## src/rtl/fixed_pkg.sv

```systemverilog
// Shared Q2.30 fixed-point definitions for the CORDIC gain/scale datapath.
// Contents:
//   q2_30_t     signed 32-bit Q2.30 value (1.0 = 0x40000000, range [-2, 2))
//   FRAC_BITS   number of fractional bits (30)
//   Q_ONE       +1.0
//   Q_MAX       most positive Q2.30 value (2 - 2^-30)
//   Q_MIN       most negative Q2.30 value (-2.0)
//   ROUND_BIAS  half an LSB of the result, expressed in the Q4.60 product
package fixed_pkg;

    localparam int FRAC_BITS = 30;

    typedef logic signed [31:0] q2_30_t;

    localparam q2_30_t Q_ONE = 32'sh40000000;
    localparam q2_30_t Q_MAX = 32'sh7FFFFFFF;
    localparam q2_30_t Q_MIN = 32'sh80000000;

    localparam logic signed [63:0] ROUND_BIAS = 64'sh20000000;

endpackage

```

## src/rtl/fixed32_round_sat.sv

```systemverilog
// Combinational rounding, overflow detection and optional saturation of a
// Q4.60 product down to Q2.30.
// Build option: define FIXED32_MUL_SAT_EN to clamp overflowing results to
// Q_MAX / Q_MIN; otherwise the result wraps (two's complement).
// Ports:
//   product   in   64  signed Q4.60 product
//   result    out  32  rounded Q2.30 result
//   overflow  out  1   rounded product does not fit in Q2.30
module fixed32_round_sat
    import fixed_pkg::*;
(
    input  logic signed [63:0] product,
    output q2_30_t             result,
    output logic               overflow
);

    logic signed [63:0] rounded;
    logic               unused_frac;

    // Adding half an LSB before truncation rounds ties toward +inf.
    assign rounded = product + ROUND_BIAS;

    // The dropped fraction bits carry no information after rounding.
    assign unused_frac = ^rounded[FRAC_BITS-1:0];

    // The shifted value is 34 bits wide; it fits in 32 bits only when the
    // three top bits are a pure sign extension.
    assign overflow = !((rounded[63:61] == 3'b000) || (rounded[63:61] == 3'b111));

`ifdef FIXED32_MUL_SAT_EN
    always_comb begin
        result = rounded[61:30];
        if (overflow) begin
            result = rounded[63] ? Q_MIN : Q_MAX;
        end
    end
`else
    assign result = rounded[61:30];
`endif

endmodule

```

## src/rtl/fixed32_mul.sv

```systemverilog
// Two-stage pipelined signed Q2.30 x Q2.30 multiplier with rounding and
// overflow flag, used for gain/scale correction around the CORDIC core.
// Build option: FIXED32_MUL_SAT_EN (see fixed32_round_sat) selects saturating
// instead of wrapping results; the overflow flag is the same in both builds.
// Ports:
//   clk        in   1   rising-edge clock
//   rst_n      in   1   asynchronous active-low reset
//   in_valid   in   1   a/b valid this cycle
//   a, b       in   32  signed Q2.30 operands
//   out_valid  out  1   result/overflow valid
//   result     out  32  rounded signed Q2.30 product (held during bubbles)
//   overflow   out  1   product outside Q2.30 range (0 during bubbles)
module fixed32_mul
    import fixed_pkg::*;
#(
    parameter int WIDTH     = 32,
    parameter int FRAC_BITS = 30
) (
    input  logic                    clk,
    input  logic                    rst_n,
    input  logic                    in_valid,
    input  logic signed [WIDTH-1:0] a,
    input  logic signed [WIDTH-1:0] b,
    output logic                    out_valid,
    output logic signed [WIDTH-1:0] result,
    output logic                    overflow
);

    generate
        if (WIDTH != 32 || FRAC_BITS != 30) begin : g_bad_cfg
            $error("fixed32_mul supports only WIDTH=32, FRAC_BITS=30");
        end
    endgenerate

    q2_30_t             a_p1;
    q2_30_t             b_p1;
    logic               vld_p1;
    logic signed [63:0] product_p1;
    q2_30_t             rs_result;
    logic               rs_overflow;

    // Stage 1: operand capture. Operands only load on valid input so idle
    // cycles leave the multiplier inputs quiet.
    always_ff @(posedge clk or negedge rst_n) begin
        if (!rst_n) begin
            vld_p1 <= 1'b0;
            a_p1   <= '0;
            b_p1   <= '0;
        end else begin
            vld_p1 <= in_valid;
            if (in_valid) begin
                a_p1 <= a;
                b_p1 <= b;
            end
        end
    end

    // Both operands are signed, so the 64-bit context sign-extends them.
    assign product_p1 = a_p1 * b_p1;

    fixed32_round_sat u_round_sat (
        .product  (product_p1),
        .result   (rs_result),
        .overflow (rs_overflow)
    );

    // Stage 2: registered result. Bubbles keep the last result but force
    // overflow low so it never appears without out_valid.
    always_ff @(posedge clk or negedge rst_n) begin
        if (!rst_n) begin
            out_valid <= 1'b0;
            result    <= '0;
            overflow  <= 1'b0;
        end else begin
            out_valid <= vld_p1;
            if (vld_p1) begin
                result   <= rs_result;
                overflow <= rs_overflow;
            end else begin
                overflow <= 1'b0;
            end
        end
    end

endmodule

```

## config.mk

```make
export PLATFORM = ihp-sg13g2
export DESIGN_NAME = fixed32_mul
export DESIGN_NICKNAME = d
export VERILOG_FILES = /design/src/rtl/fixed_pkg.sv /design/src/rtl/fixed32_round_sat.sv /design/src/rtl/fixed32_mul.sv
export SDC_FILE = /design/constraint.sdc
export NUM_CORES = 2
export LEC_CHECK = 0
export ABC_CLOCK_PERIOD_IN_PS = 7950
export BUFFER_PORTS_ARGS = -buffer_cell sg13g2_buf_2
export CORE_UTILIZATION = 45
export CTS_BUF_LIST = sg13g2_buf_4 sg13g2_buf_8
export DETAILED_ROUTE_END_ITERATION = 10
export HOLD_SLACK_MARGIN = 0.15
export PLACE_DENSITY_LB_ADDON = 0.3
export SYNTH_ARGS = -nofsm -noshare
export SYNTH_HDL_FRONTEND = slang
export SYNTH_SLANG_ARGS = --single-unit
```

## constraint.sdc

```tcl
create_clock -name clk -period 7.95 [get_ports clk]
set_input_delay 0 -clock clk [delete_from_list [all_inputs] [get_ports clk]]
set_output_delay 0 -clock clk [all_outputs]
set_load 0.1 [all_outputs]
```

Word-level counts from Yosys, hierarchy flattened
Index checks and enable logic that the tools add are counted.
W data, S select, Z words.
{"block": "op_classes", "n_eq_ne": 1, "n_mul": 1, "n_mux": 1, "n_addsub": 1, "n_reduce_logical": 3}
{"cell": "$add A64 B31 Y64 const B", "n": 1}
{"cell": "$mul A32 B32 Y64", "n": 1}
{"cell": "$eq A3 B3 Y1 const B", "n": 1}
{"cell": "$logic_not A3 Y1", "n": 1}
{"cell": "$logic_not A1 Y1", "n": 1}
{"cell": "$logic_or A1 B1 Y1", "n": 1}
{"cell": "$mux W1", "n": 1}
{"block": "word_totals", "word_cells": 13, "reg_bits": 99, "out_inout_bits": 34}

Longest topological paths before layout
{"block": "depth", "word_depth": 6, "mapped_depth": 49}

Cells and area by module
A second synthesis with hierarchy kept.
{"block": "unflattened", "hier_cells": 9173, "area_unflattened_um2": 99030.1}
{"mod": "fixed32_mul", "cells_per_inst": 9075, "instances": 1, "area_each_um2": 97936.0}
{"mod": "fixed32_round_sat", "cells_per_inst": 98, "instances": 1, "area_each_um2": 1094.1}

Worst setup path after synthesis
No wires, ideal clock.
{"block": "synth_path", "path_kind": "reg2reg", "start": "reg a_p1[3]", "end": "reg overflow", "path_buffers": 9, "setup_slack_ps": 2996, "stages_incl_launch_ff": 44, "arrival_time_ps": 4836, "path_cell_list": "dfrbpq_1 -> buf_4 -> buf_8 -> buf_8 -> buf_4 -> nand2_1 -> xor2_1 -> xor2_1 -> xnor2_1 -> nor2b_1 -> xnor2_1 -> xnor2_1 -> xnor2_1 -> xnor2_1 -> buf_2 -> xnor2_1 -> xnor2_1 -> xnor2_1 -> (+8 left out) -> a221oi_1 -> a221oi_1 -> o21ai_1 -> a22oi_1 -> o21ai_1 -> a21o_2 -> a21oi_2 -> o21ai_1 -> a221oi_1 -> buf_4 -> o21ai_1 -> a22oi_1 -> buf_4 -> o21ai_1 -> xnor2_1 -> or2_1 -> mux2_1 -> and2_1"}
{"block": "synth_between", "elab_chain_cells": 6}
{"item": "from (decl)", "line": "fixed32_mul.sv:35", "text": "q2_30_t a_p1;"}
{"item": "from (signal assigned)", "line": "fixed32_mul.sv:47", "text": "a_p1 <= '0;"}
{"item": "from (signal assigned)", "line": "fixed32_mul.sv:52", "text": "a_p1 <= a;"}
{"item": "$mul A32 B32 Y64 (*)", "line": "fixed32_mul.sv:59", "text": "assign product_p1 = a_p1 * b_p1;"}
{"item": "$add A64 B31 Y64 (*)", "line": "fixed32_round_sat.sv:21", "text": "assign rounded = product + ROUND_BIAS;"}
{"item": "$eq A3 B3 Y1 / $logic_not A3 Y1 (equally long branches)", "line": "fixed32_round_sat.sv:28", "text": "assign overflow = !((rounded[63:61] == 3'b000) || (rounded[63:61] == 3'b111));"}
{"item": "$logic_or A1 B1 Y1 (*)", "line": "fixed32_round_sat.sv:28"}
{"item": "$logic_not A1 Y1 (*)", "line": "fixed32_round_sat.sv:28"}
{"item": "$mux W1 (*)", "line": "fixed32_mul.sv:76", "text": "if (vld_p1) begin"}
{"item": "to (signal assigned)", "line": "fixed32_mul.sv:78", "text": "overflow <= rs_overflow;"}
{"item": "to (decl)", "line": "fixed32_mul.sv:26", "text": "output logic overflow"}
Mark *: on every way between the ends. The rest lies on a longest branch, timed or not.
A chain may end at the register's enable or synchronous reset.

Final worst setup path
{"block": "layout_path", "start": "reg a_p1[31]", "end": "reg overflow"}
The elaborated chain is that of the path after synthesis.

==> impl_metrics.tcl <==
set metrics [dict create \
    grtUsageTotal_pct 11.24 \
    status "finished, violations left" \
    hp-start "a[19]" \
    synthTopCellsByCount "nand2_1, xnor2_1, o21ai_1" \
    finalSetupViolCount 0 \
    hold_violations 0 \
    synthCells 9626 \
    path_buf_inv 6 \
    slew_violations 0 \
    whs_endpoint "a_p1[19]" \
    skew_ns 0.03490 \
    ant_nets 0 \
    post_cts_resized 0 \
    rsz0062_at_grt "no" \
    synth_top_cell_area_share_pct 21.56 \
    violations "fanout limit" \
    die_area_um2 272400 \
    grt_max_degree 17 \
    ff_latch_area_um2 4850 \
    syn_area_um2 106700 \
    diodes 0 \
    drc 0 \
    slew_headroom_pct 65.49 \
    holdPathStages 3 \
    critPathTopFamily "compound AO/OA/AOI/OAI gates" \
    clk_pin_slew_ns 0.05 \
    drt-total-wl_mm 244.7 \
    synth_seq_cells 99 \
    fp.coreArea_um2 235300 \
    hpwl_mm 211.4 \
    crit_start "a_p1[31]" \
    startpoint_type "flip-flop" \
    worstPathArrival_ns 7.35 \
    max_stage_delay_ns 0.33 \
    drv_fanout 1 \
    syn_nets 9693 \
    num_rows 128 \
    metal4_length_mm 14.58 \
    holdWs_ns 0.2677 \
    layout-drive-gt1-share_pct 1.998 \
    start_util_pct 45.34 \
    yosysWarningCount 1 \
    final_core_util_pct 42.14 \
    hp-class "input pin to flip-flop" \
    slowest_stage "xnor2_1" \
    r2r-end "overflow" \
    yosys_most_used_dff "dfrbpq_1" \
    finalCritPeriodShare_pct 89.86 \
    stdcell_count 9309 \
    max-cap-violations 0 \
    yosysUniqueCellTypes 37 \
    clk_latency_ns 0.32 \
    io_pins 101 \
    cts_buffers 17 \
    tap_cells 0 \
    timing.setup.tns_ns 0 \
    n_fill_cell 15480 \
    syn_avg_cell_area_um2 11.08 \
    die_h_um 521.9 \
    routed-wl-metal3_mm 112.1 \
    rr_worst_depth 38 \
    htree_num_levels 4 \
    r2r-start "a_p1[31]" \
    ys_top_cells_by_area "xnor2_1, nand2_1, o21ai_1, xor2_1, buf_8" \
    worst_ep_required_time_ns 8.15 \
    antenna_found_initial 1 \
    synth_top_cell_by_area "xnor2_1" \
    die_x_um 521.9 \
    via_count 60640 \
    metal2_length_mm 117.3 \
    yosysMostFrequentCell "nand2_1" \
    drt_iter0_drc 3993 \
    place_congestion 0.5100 \
    crit_type "flip-flop to flip-flop" \
    path_max_fanout 8 \
    critPathCaptureType "flip-flop" \
    multi_input_area_um2 85500 \
    root_buffer "buf_8" \
    vias_per_cell 6.515 \
    worst_pin_slew_ns 0.8652 \
    clock_path_buffers 2 \
    cts_tree "done" \
    timing.final.crit_period_ns 7.144 \
    grt_first_pass_wirelength_mm 372.0 \
    grt_pass1_vias 56510 \
    port_buffers 100 \
    dp_cells 9205 \
    gr-total-overflow 0 \
    worst-r2r-setup-slack_ns 0.81 \
    nets 9365 \
    wire_per_inst_um 26.29 \
    area_delta_synth_final_pct -7.060 \
    max_freq_mhz 140.0 \
    synth-seq-area-share_pct 4.547 \
    clkSinkCount 99 \
    drt_first_pass_iters 5 \
]
placed cells by master (no fill, tap or decap), drive strengths merged:
cell and count:
nand2 1625, xnor2 1584, o21ai 942, buf 821
nor2 610, a21oi 568, xor2 499, a22oi 302
nand4 262, a21o 241, and2 218, nand3 210
inv 207, or2 178, nand2b 166, nor3 133
mux2 124, nor2b 112, dfrbpq 99, dlygate4sd3 74
a221oi 73, or3 73, and3 69, and4 37
nor4 37, nand3b 32, or4 13
flip-flops by register name (all words and copies together), names as in the netlist:
signal	cells
vld_p1	1
b_p1	32
result	32
overflow	1
out_valid	1
a_p1	32
area by class of cell:
cell class,instances,share of cell area [%]
multi-input combinational,8108,86.24
timing repair buffer,878,7.329
sequential,99,4.892
inverter,194,1.065
clock buffer,17,0.4044
clock inverter,13,0.07137
logic make-up after synthesis:
logic type	Yosys count	synth area share (%)
flip-flops	99	4.547
buffers and inverters	1419	15.31
XOR/XNOR	2083	28.35
AO/OA/AOI/OAI	2126	19.89
multiplexers	124	2.109
AND/OR/NAND/NOR	3775	29.81
timing repair:
action	4_1_cts	5_1_grt
setup buffers	0	0
endpoints found under the hold margin	78	4
hold buffers	70	4
endpoints found under the setup margin	0	0
layer usage:
layer,share of wire (%),global-route usage [%],vias to the layer above
Metal1,-,-,30960
Metal2,48,26.11,27600
Metal3,46,18.95,2048
Metal4,6.0,0.3766,40
Metal5,0.31,0.08942,-
stage by stage:
stage | worst slack, ns | area [um^2]
2_1_floorplan | 2.996 | 106700
3_5_place_dp | 0.8918 | 97470
4_1_cts | 0.8777 | 99080
3_3_place_gp | 1.020 | 97470
5_1_grt | 0.2095 | 99150
6_report | 0.8061 | 99150
worst min-delay path, delay by kind of cell:
kind                   cells  cell delay (ns)
buffers and inverters      2             0.41
multiplexers               1             0.08
worst max-delay path by stage:
stage / end / slack [ns] / cells after the start
floorplan: overflow / 3.00 / 43
global placement: overflow / 1.02 / 37
detailed placement: overflow / 0.89 / 38
CTS: overflow / 0.88 / 38
global route: overflow / 0.21 / 38
finish: overflow / 0.81 / 38
Power is left out: the tool's default activity adds up to more than one toggle a clock period on the data nets, which glitch-free logic cannot reach.
